File: config.mk
export PLATFORM = ihp-sg13g2
export DESIGN_NAME = axi4_rr_burst_arbiter_flat
export DESIGN_NICKNAME = d
export VERILOG_FILES = /design/src/rtl/axi4_rr_burst_arbiter_pkg.sv /design/src/rtl/axi4_rr_burst_arbiter_if.sv /design/src/rtl/axi4_rr_burst_arbiter_pick.sv /design/src/rtl/axi4_rr_burst_arbiter.sv /design/src/flat_wrapper.sv
export SDC_FILE = /design/constraint.sdc
export NUM_CORES = 1
export LEC_CHECK = 0
export BUFFER_PORTS_ARGS = -buffer_cell sg13g2_buf_2
export CAP_MARGIN = 0
export CORE_MARGIN = 20
export CORE_UTILIZATION = 40
export DETAILED_ROUTE_END_ITERATION = 8
export SLEW_MARGIN = 20
export SYNTH_ARGS = -nofsm -noshare
export SYNTH_HDL_FRONTEND = slang
export SYNTH_SLANG_ARGS = --single-unit
File: constraint.sdc
create_clock -name clock -period 4.15 [get_ports clock]
set_input_delay 0.2075 -clock clock [delete_from_list [all_inputs] [get_ports clock]]
set_output_delay 0.2075 -clock clock [all_outputs]
set_load 0.05 [all_outputs]
File: src/rtl/axi4_rr_burst_arbiter_pkg.sv
// Shared types and defaults for the round-robin burst arbiter.
// Optional feature macro used by the top: ARB_TIMEOUT_EN (forced release from ARB_DATA).
package axi_arb_pkg;

  typedef enum logic [1:0] {
    ARB_IDLE = 2'd0,
    ARB_ADDR = 2'd1,
    ARB_DATA = 2'd2
  } arb_state_e;

  localparam int ARB_TIMEOUT_DEFAULT = 4096;

endpackage

File: src/rtl/axi4_rr_burst_arbiter_if.sv
// Request/grant bundle between the requesting side and the arbiter.
// slave: arbiter view; master: requester/interconnect view.
interface axi4_rr_burst_arbiter_if #(
  parameter int NUM   = 8,
  parameter int NSIZE = $clog2(NUM)
);
  logic [NUM-1:0]   req;
  logic             addr_hs;
  logic             release_evt;
  logic [NSIZE-1:0] grant_idx;
  logic             grant_vld;
  logic [NUM-1:0]   grant_oh;
  logic             busy;
  logic             timeout_err;

  modport slave (
    input  req, addr_hs, release_evt,
    output grant_idx, grant_vld, grant_oh, busy, timeout_err
  );

  modport master (
    output req, addr_hs, release_evt,
    input  grant_idx, grant_vld, grant_oh, busy, timeout_err
  );
endinterface

File: src/rtl/axi4_rr_burst_arbiter_pick.sv
// Combinational round-robin pick: first set request bit scanning from rr_ptr
// upward and wrapping NUM-1 -> 0. NUM need not be a power of two.
module arb_rr_pick #(
  parameter int NUM   = 8,
  parameter int NSIZE = $clog2(NUM)
) (
  input  logic [NUM-1:0]   req,
  input  logic [NSIZE-1:0] rr_ptr,
  output logic [NSIZE-1:0] winner,
  output logic             found
);

  int idx;

  // Walk NUM offsets from rr_ptr; the first requester hit wins.
  always_comb begin
    winner = '0;
    found  = 1'b0;
    idx    = 0;
    for (int i = 0; i < NUM; i++) begin
      idx = int'(rr_ptr) + i;
      if (idx >= NUM) idx = idx - NUM;
      if (!found && req[idx]) begin
        found  = 1'b1;
        winner = NSIZE'(idx);
      end
    end
  end

endmodule

File: src/rtl/axi4_rr_burst_arbiter.sv
// Round-robin burst arbiter: grants one master from address phase until
// completion so interconnect routing stays stable for the whole burst.
// Optional macro ARB_TIMEOUT_EN adds a forced release after TIMEOUT cycles
// in ARB_DATA with a one-cycle timeout_err pulse.
module axi4_rr_burst_arbiter
  import axi_arb_pkg::*;
#(
  parameter int NUM     = 8,
  parameter int NSIZE   = $clog2(NUM),
  parameter int TIMEOUT = ARB_TIMEOUT_DEFAULT
) (
  input  logic                   clock,
  input  logic                   rst_n,
  axi4_rr_burst_arbiter_if.slave arb
);

  if (NUM < 2 || TIMEOUT < 2) begin : g_bad_cfg
    $error("axi4_rr_burst_arbiter: NUM and TIMEOUT must both be >= 2");
  end

  arb_state_e       state_q, state_d;
  logic [NSIZE-1:0] rr_ptr_q, rr_ptr_d;
  logic [NSIZE-1:0] grant_idx_q, grant_idx_d;
  logic             grant_vld_q, grant_vld_d;
  logic [NUM-1:0]   grant_oh_q, grant_oh_d;
  logic             busy_q, busy_d;
  logic [NSIZE-1:0] winner;
  logic             found;
  logic             release_now;

`ifdef ARB_TIMEOUT_EN
  localparam int CNT_W = $clog2(TIMEOUT);
  logic [CNT_W-1:0] tmo_cnt_q, tmo_cnt_d;
  logic             timeout_err_q, timeout_err_d;
`endif

  arb_rr_pick #(.NUM(NUM), .NSIZE(NSIZE)) u_pick (
    .req    (arb.req),
    .rr_ptr (rr_ptr_q),
    .winner (winner),
    .found  (found)
  );

  // Next-state: arbitrate in IDLE, hold grant through ADDR/DATA, release on completion.
  always_comb begin
    state_d     = state_q;
    rr_ptr_d    = rr_ptr_q;
    grant_idx_d = grant_idx_q;
    grant_vld_d = grant_vld_q;
    grant_oh_d  = grant_oh_q;
    release_now = 1'b0;
`ifdef ARB_TIMEOUT_EN
    tmo_cnt_d     = tmo_cnt_q;
    timeout_err_d = 1'b0;
`endif
    case (state_q)
      ARB_IDLE: begin
        if (found) begin
          state_d     = ARB_ADDR;
          grant_idx_d = winner;
          grant_oh_d  = {{(NUM-1){1'b0}}, 1'b1} << winner;
          grant_vld_d = 1'b1;
        end
      end
      ARB_ADDR: begin
        if (arb.addr_hs) begin
          if (arb.release_evt) begin
            release_now = 1'b1;
          end else begin
            state_d = ARB_DATA;
`ifdef ARB_TIMEOUT_EN
            tmo_cnt_d = '0;
`endif
          end
        end
      end
      ARB_DATA: begin
        if (arb.release_evt) begin
          release_now = 1'b1;
`ifdef ARB_TIMEOUT_EN
        end else if (tmo_cnt_q == CNT_W'(TIMEOUT - 1)) begin
          release_now   = 1'b1;
          timeout_err_d = 1'b1;
        end else begin
          tmo_cnt_d = tmo_cnt_q + CNT_W'(1);
`endif
        end
      end
      default: state_d = ARB_IDLE;
    endcase
    // Every exit to IDLE drops the grant and moves priority past the last winner.
    if (release_now) begin
      state_d     = ARB_IDLE;
      grant_vld_d = 1'b0;
      grant_oh_d  = '0;
      rr_ptr_d    = (grant_idx_q == NSIZE'(NUM - 1)) ? '0 : grant_idx_q + NSIZE'(1);
    end
    busy_d = (state_d != ARB_IDLE);
  end

  // State, priority pointer and registered grant outputs.
  always_ff @(posedge clock or negedge rst_n) begin
    if (!rst_n) begin
      state_q     <= ARB_IDLE;
      rr_ptr_q    <= '0;
      grant_idx_q <= '0;
      grant_vld_q <= 1'b0;
      grant_oh_q  <= '0;
      busy_q      <= 1'b0;
    end else begin
      state_q     <= state_d;
      rr_ptr_q    <= rr_ptr_d;
      grant_idx_q <= grant_idx_d;
      grant_vld_q <= grant_vld_d;
      grant_oh_q  <= grant_oh_d;
      busy_q      <= busy_d;
    end
  end

`ifdef ARB_TIMEOUT_EN
  // Timeout counter and its registered error pulse.
  always_ff @(posedge clock or negedge rst_n) begin
    if (!rst_n) begin
      tmo_cnt_q     <= '0;
      timeout_err_q <= 1'b0;
    end else begin
      tmo_cnt_q     <= tmo_cnt_d;
      timeout_err_q <= timeout_err_d;
    end
  end
  assign arb.timeout_err = timeout_err_q;
`else
  assign arb.timeout_err = 1'b0;
`endif

  assign arb.grant_idx = grant_idx_q;
  assign arb.grant_vld = grant_vld_q;
  assign arb.grant_oh  = grant_oh_q;
  assign arb.busy      = busy_q;

endmodule

File: src/flat_wrapper.sv
// flat-port wrapper written by rule: the top's interface ports become plain ports
module axi4_rr_burst_arbiter_flat import axi_arb_pkg::*;
#(
  parameter int NUM     = 8,
  parameter int NSIZE   = $clog2(NUM),
  parameter int TIMEOUT = ARB_TIMEOUT_DEFAULT
)
  (clock, rst_n, arb_req, arb_addr_hs, arb_release_evt, arb_grant_idx, arb_grant_vld, arb_grant_oh, arb_busy, arb_timeout_err);
  axi4_rr_burst_arbiter_if #(.NUM(NUM), .NSIZE(NSIZE)) arb_i ();
  input  logic clock;
  input  logic rst_n;
  input wire logic [$bits(arb_i.req)-1:0] arb_req;
  input wire logic [$bits(arb_i.addr_hs)-1:0] arb_addr_hs;
  input wire logic [$bits(arb_i.release_evt)-1:0] arb_release_evt;
  output wire logic [$bits(arb_i.grant_idx)-1:0] arb_grant_idx;
  output wire logic [$bits(arb_i.grant_vld)-1:0] arb_grant_vld;
  output wire logic [$bits(arb_i.grant_oh)-1:0] arb_grant_oh;
  output wire logic [$bits(arb_i.busy)-1:0] arb_busy;
  output wire logic [$bits(arb_i.timeout_err)-1:0] arb_timeout_err;
  assign arb_i.req = arb_req;
  assign arb_i.addr_hs = arb_addr_hs;
  assign arb_i.release_evt = arb_release_evt;
  assign arb_grant_idx = arb_i.grant_idx;
  assign arb_grant_vld = arb_i.grant_vld;
  assign arb_grant_oh = arb_i.grant_oh;
  assign arb_busy = arb_i.busy;
  assign arb_timeout_err = arb_i.timeout_err;
  axi4_rr_burst_arbiter #(.NUM(NUM), .NSIZE(NSIZE), .TIMEOUT(TIMEOUT)) u_core (.clock(clock), .rst_n(rst_n), .arb(arb_i));
endmodule
==> results.yml, run 1 <==
synth:
  syn-cell-area_um2: 2870
  synth_top_area_share_pct: 30.7
  synth_cell_types: 34
  synth_common_cells: "o21ai_1, dfrbpq_1, nand2_1"
  syn_avg_cell_area_um2: 15.4
  yosysMostFrequentCell: "o21ai_1"
  yosysSeqAreaShare_pct: 30.7
  yosys.area.top_type: "dfrbpq_1"
  synth-main-ff-cell: "dfrbpq_1"
  ys_warn_count: 1
  syn_nets: 199
  synth_area_leaders: "dfrbpq_1, mux4_1, o21ai_1"
  ys_ff_latch: 18
  syn_inst: 187
finish:
  drive_above_1_share_pct: 17.2
  fin_nets: 233
  fill_cells: 429
  finalNonFillerCells: 221
  syn_to_final_growth_pct: 6.38
  antenna_cells: 0
  fin_area_um2: 3060
timing:
  finClkSkew_ns: 0.00514
  clock.fmax_mhz: 482
  fin_crit_sh_pct: 50.0
  setup_violations: 0
  slew-limit-headroom_pct: 87.6
  finalMaxSlewViolations: 0
  worst_slew_pin_slew_ns: 0.312
  hold_viol: 0
  period_needed_ns: 2.08
  setup_tns_ns: 0
  rsz0062_at_grt: "false"
  whs_ns: 0.148
  drv_fanout: 0
detailed_routing:
  drt-vias-per-instance: 6.47
  ant_nets: 0
  wl_per_cell_um: 23.8
  drc: 0
  drt-initial-drc-count: 67
  firstDrtPassIters: 4
  routed_wl_um: 5250
  vias: 1429
placed_design:
  dp.cells: 214
  gp_congestion: 0.507
  portBuffers: 24
  dp_hpwl_um: 4340
  placed_cell_area_um2: 2970
flow_run:
  maxCapViolCount: 0
setup_path:
  rr_worst_depth: 10
  slowest_delay_ns: 0.27
  cp_data_required_time_ns: 4.19
  crit_arrival_ns: 2.12
  path_max_fanout: 8
  critPathLaunchType: "flop"
  crit_slowest_cell: "nand4_1"
  path_class: "reg -> reg"
  worstPathCellList: "buf_1 -> buf_1 -> mux2_2 -> mux4_1 -> nor2_2 -> and2_1 -> o21ai_1 -> nand4_1 -> nand4_1 -> o21ai_1"
  endpoint_kind: "flop"
status:
  status: "finished clean"
die:
  die_y_um: 125
  die_x_um: 125
  io_pins: 26
  initial_core_util_pct: 42.8
  rows: 21
  tapCellCount: 0
  core_um2: 6710
  die-area_um2: 15600
cts:
  cts_buffer_depth: 2
  cts.sinks: 18
  clkTransAtPathRegs_ns: 0.04
  cts_setup_buffers: 0
  cts_buffers: 5
  htree_num_levels: 2
  cts-resized-gates: 0
  hold_buffers: 0
  clock_latency_ns: 0.19
  cts-root-buf: "buf_4"
  cts_tree: "built"
power:
  power_leakage_nw: 240
  power.density_nw_per_um2: 364
  vdd_ir_drop_max_mv: 1.72
  power_w: 0.00111
global_routing:
  grt_start_max_net_pins: 9
  grt_pass1_vias: 1497
  antenna_found_initial: 0
  grt_first_pass_wirelength_um: 8860
  grt_remaining_overflow: 0
  gr-usage-all-layers_pct: 4.88
worst_hold_path:
  min_path_cells: 2
  worstHoldPathType: "in -> reg"
## power breakdown
part / switching (W) / internal (W)
logic: 0.000386 / 0.000286
clock network: 0.0000389 / 0.0000456
registers: 0.0000328 / 0.000322
total: 0.000458 / 0.000654
## stage by stage
stage | utilization [%] | worst slack, ns
floorplan | - | 2.64
global placement | 44.3 | 2.09
detailed placement | 44.3 | 2.08
CTS | 45.6 | 2.05
global route | 45.6 | 1.84
finish | 45.6 | 2.07
## cell type report
class                           count  area (µm²)  area share [%]
Multi-Input combinational cell    152        1740            56.9
Sequential cell                    18         882            28.9
Clock inverter                      2        10.9           0.356
Inverter                            6        32.7            1.07
Tie cell                            1        7.26           0.238
Timing Repair Buffer               37         312            10.2
Clock buffer                        5        72.6            2.38
## per-layer routing
| metal | wire (µm) | up-vias | GRT usage (%) |
|---|---|---|---|
| Metal3 | 2430 | 17 | 7.76 |
| Metal5 | 0 | - | 0 |
| Metal1 | - | 756 | - |
| Metal2 | 2740 | 656 | 12.3 |
| Metal4 | 82 | 0 | 0 |
## placed cells by master, fill, tap and decap left out
cell and count:
a21o_1 4, a21oi_1 8, a221oi_1 1, a22oi_1 5, and2_1 9, and3_1 6, and4_1 2, and4_2 1
buf_1 13, buf_2 24, buf_4 5, dfrbpq_1 18, inv_1 8, mux2_1 5, mux2_2 4, mux4_1 6
nand2_1 18, nand2b_1 5, nand3_1 7, nand3b_1 3, nand4_1 5, nor2_1 8, nor2_2 2, nor2b_1 9
nor3_1 4, nor3_2 2, o21ai_1 25, or2_1 6, or3_1 1, or4_1 1, tielo 1, xnor2_1 2
xor2_1 3
## worst max-delay path: cells and delay by family, from the launching register on
family	cells	cell delay, ns
and+or+nand+nor	4	0.57
muxes	2	0.48
DFF	1	0.22
AOI/OAI and AO/OA	2	0.26
buffers and inverters	2	0.39
## logic make-up (layout without fill, tap and decap cells)
family | after synthesis | after routing | synth area share, %
other | 1 | 1 | 0.253
muxes | 15 | 15 | 13.9
xor gates and xnor gates | 5 | 5 | 2.53
buffers and inverters | 16 | 50 | 8.53
AOI/OAI and AO/OA | 43 | 43 | 14.6
and+or+nand+nor | 89 | 89 | 29.5
DFF | 18 | 18 | 30.7
## sequential cells by signal, summed over array words and instances (netlist names)
signal                count
u_core.arb.busy           1
u_core.arb.grant_idx      3
u_core.arb.grant_oh       8
u_core.arb.grant_vld      1
u_core.rr_ptr_q           3
u_core.state_q            2
## worst paths after layout
path	start	endpoint	slack [ns]
worst min register to register	u_core.arb.grant_oh[2]$_DFFE_PN0P_	u_core.arb.grant_oh[2]$_DFFE_PN0P_	0.28
worst min-delay path	arb_release_evt	u_core.state_q[1]$_DFF_PN0_	0.15
max in group asynchronous	rst_n	u_core.arb.grant_idx[2]$_DFFE_PN0P_	3.39
worst max register to register	u_core.rr_ptr_q[1]$_DFFE_PN0P_	u_core.arb.grant_idx[1]$_DFFE_PN0P_	2.07
min in group asynchronous	rst_n	u_core.state_q[1]$_DFF_PN0_	0.21
worst max-delay path	u_core.rr_ptr_q[1]$_DFFE_PN0P_	u_core.arb.grant_idx[1]$_DFFE_PN0P_	2.07
No activity file was read; power rests on OpenSTA's default activity.
==> inputs of run 2 (changes only) <==
clock period = 1.75 ns   (was 4.15 ns; I/O delays follow)
==> run 2 against run 1 <==
Effect of this change:
- register-to-register slack lost 2.0 ns
- sequential share of layout area shrank 2.1 points
- maximum frequency grew 25%
- core utilization grew 3.8 points
==> results.yml, run 2 (synthesis gave the netlist of run 1 again) <==
status:
  status: "finished clean"
global_routing:
  gr-usage-all-layers_pct: 4.83
  grt_pass1_vias: 1485
  grt_remaining_overflow: 0
  grt_first_pass_wirelength_um: 8630
  antenna_found_initial: 0
  grt_start_max_net_pins: 9
worst_hold_path:
  hold_start: "arb_release_evt"
  worstHoldPathType: "in -> reg"
timing:
  worst_slew_pin_slew_ns: 0.216
  hold_viol: 0
  clock.fmax_mhz: 600
  setup_violations: 0
  finClkSkew_ns: 0.00240
  period_needed_ns: 1.67
  fin_crit_sh_pct: 95.2
  finalWorstSetupSlack_ns: 0.0837
  finalMaxSlewViolations: 0
  slew-limit-headroom_pct: 91.4
  drv_fanout: 0
power:
  p_clk_share_pct: 6.7
  pwr-share-seq_pct: 29.0
  power.density_nw_per_um2: 885
  power_leakage_nw: 228
  p_sw_w: 0.00118
  power_w: 0.00293
  vdd_ir_drop_max_mv: 4.95
  comb_power_share_pct: 64.3
  switching_share_pct: 40.1
  intPower_w: 0.00175
setup_path:
  path_max_fanout: 8
  path_class: "reg -> reg"
  endpoint_kind: "flop"
  critPathLaunchType: "flop"
  crit_arrival_ns: 1.72
  cp_data_required_time_ns: 1.80
  cp-startpoint: "u_core.rr_ptr_q[1]$_DFFE_PN0P_"
  r2r_start: "u_core.rr_ptr_q[1]$_DFFE_PN0P_"
cts:
  cts_buffer_depth: 2
  htree_num_levels: 2
  cts_buffers: 5
  clock_latency_ns: 0.18
  clkTransAtPathRegs_ns: 0.04
  cts.sinks: 18
  cts_tree: "built"
  cts-root-buf: "buf_4"
finish:
  largest_register_ffs: 8
  antenna_cells: 0
  fill_cells: 413
  drive_above_1_share_pct: 24.3
  layout_common_cells: "buf_2, o21ai_1, buf_1"
  fin_nets: 251
  final_common_cell: "buf_2"
  syn_to_final_growth_pct: 15.4
  final_util_pct: 49.4
detailed_routing:
  ant_nets: 0
  drc: 0
  drt-vias-per-instance: 6.28
  drt-initial-drc-count: 100
  firstDrtPassIters: 4
  routed_wl_um: 5660
  vias: 1501
  wl_per_cell_um: 23.7
die:
  die_x_um: 125
  tapCellCount: 0
  initial_core_util_pct: 42.8
  core_um2: 6710
  die-area_um2: 15600
  rows: 21
  die_y_um: 125
  io_pins: 26
placed_design:
  portBuffers: 24
  post-place-ws_ns: 0.000534
  dp_hpwl_um: 4370
  gp_congestion: 0.497
flow_run:
  maxCapViolCount: 0
==> run 2: metrics by stage <==
| step | instances | hold WS (ns) | cell area (µm²) | setup TNS [ns] |
|---|---|---|---|---|
| floorplan | 187 | 0.147 | 2870 | 0 |
| global placement | 222 | 0.216 | 3100 | 0 |
| detailed placement | 222 | 0.219 | 3100 | 0 |
| CTS | 229 | 0.0213 | 3190 | 0 |
| global route | 239 | 0.0197 | 3310 | -0.197 |
| finish | 239 | 0.0267 | 3310 | 0 |
==> run 2: final cells by class <==
type	count	area [µm²]	share of cell area, %
multi-input cells	152	1760	53.1
flip-flops and latches	18	887	26.8
repair buffers	55	543	16.4
clock buffers	5	72.6	2.19
inverters	6	32.7	0.986
clock inverters	2	10.9	0.329
tie cells	1	7.26	0.219
==> run 2: power by group through the flow <==
stage,logic [W],clock network (W),registers [W]
after floorplan,0.00129,0,0.000964
after global placement,0.00172,0,0.000846
after detailed placement,0.00172,0,0.000848
after CTS,0.00173,0.000204,0.000845
after global routing,0.00205,0.000218,0.000865
final,0.00189,0.000197,0.000849
==> run 2: final timing paths <==
kind	to	slack (ns)	depth (start not counted)
worst min register to register	u_core.arb.grant_oh[0]$_DFFE_PN0P_	0.28	2
min in group asynchronous	u_core.arb.grant_oh[7]$_DFFE_PN0P_	0.15	1
max in group asynchronous	u_core.arb.grant_idx[2]$_DFFE_PN0P_	1.32	2
worst max-delay path	u_core.arb.grant_oh[2]$_DFFE_PN0P_	0.08	11
worst max register to register	u_core.arb.grant_oh[2]$_DFFE_PN0P_	0.08	11
worst min-delay path	u_core.state_q[1]$_DFF_PN0_	0.03	2
==> run 2: what timing repair did <==
| action | CTS | global route |
|---|---|---|
| setup buffers | 0 | 10 |
| hold buffers | 0 | 0 |
| setup endpoints to repair | 2 | 11 |
| pin swaps | 0 | 14 |
| gates resized for setup | 1 | 15 |
==> run 2: worst max-delay path: stages (launching register included) <==
cell and delay (ns):
dfrbpq_2 0.21, buf_8 0.09, mux2_1 0.20, mux4_1 0.23, nor2_2 0.09, buf_1 0.09
and2_1 0.10, o21ai_1 0.11, nand4_1 0.09, nand4_1 0.12, buf_2 0.12, o21ai_1 0.09
==> run 2: layer usage <==
layer | vias up | wire, µm | GRT usage [%]
Metal1 | 792 | - | -
Metal2 | 683 | 3070 | 12.0
Metal3 | 26 | 2470 | 7.81
Metal4 | 0 | 125 | 0
Metal5 | - | 0 | 0
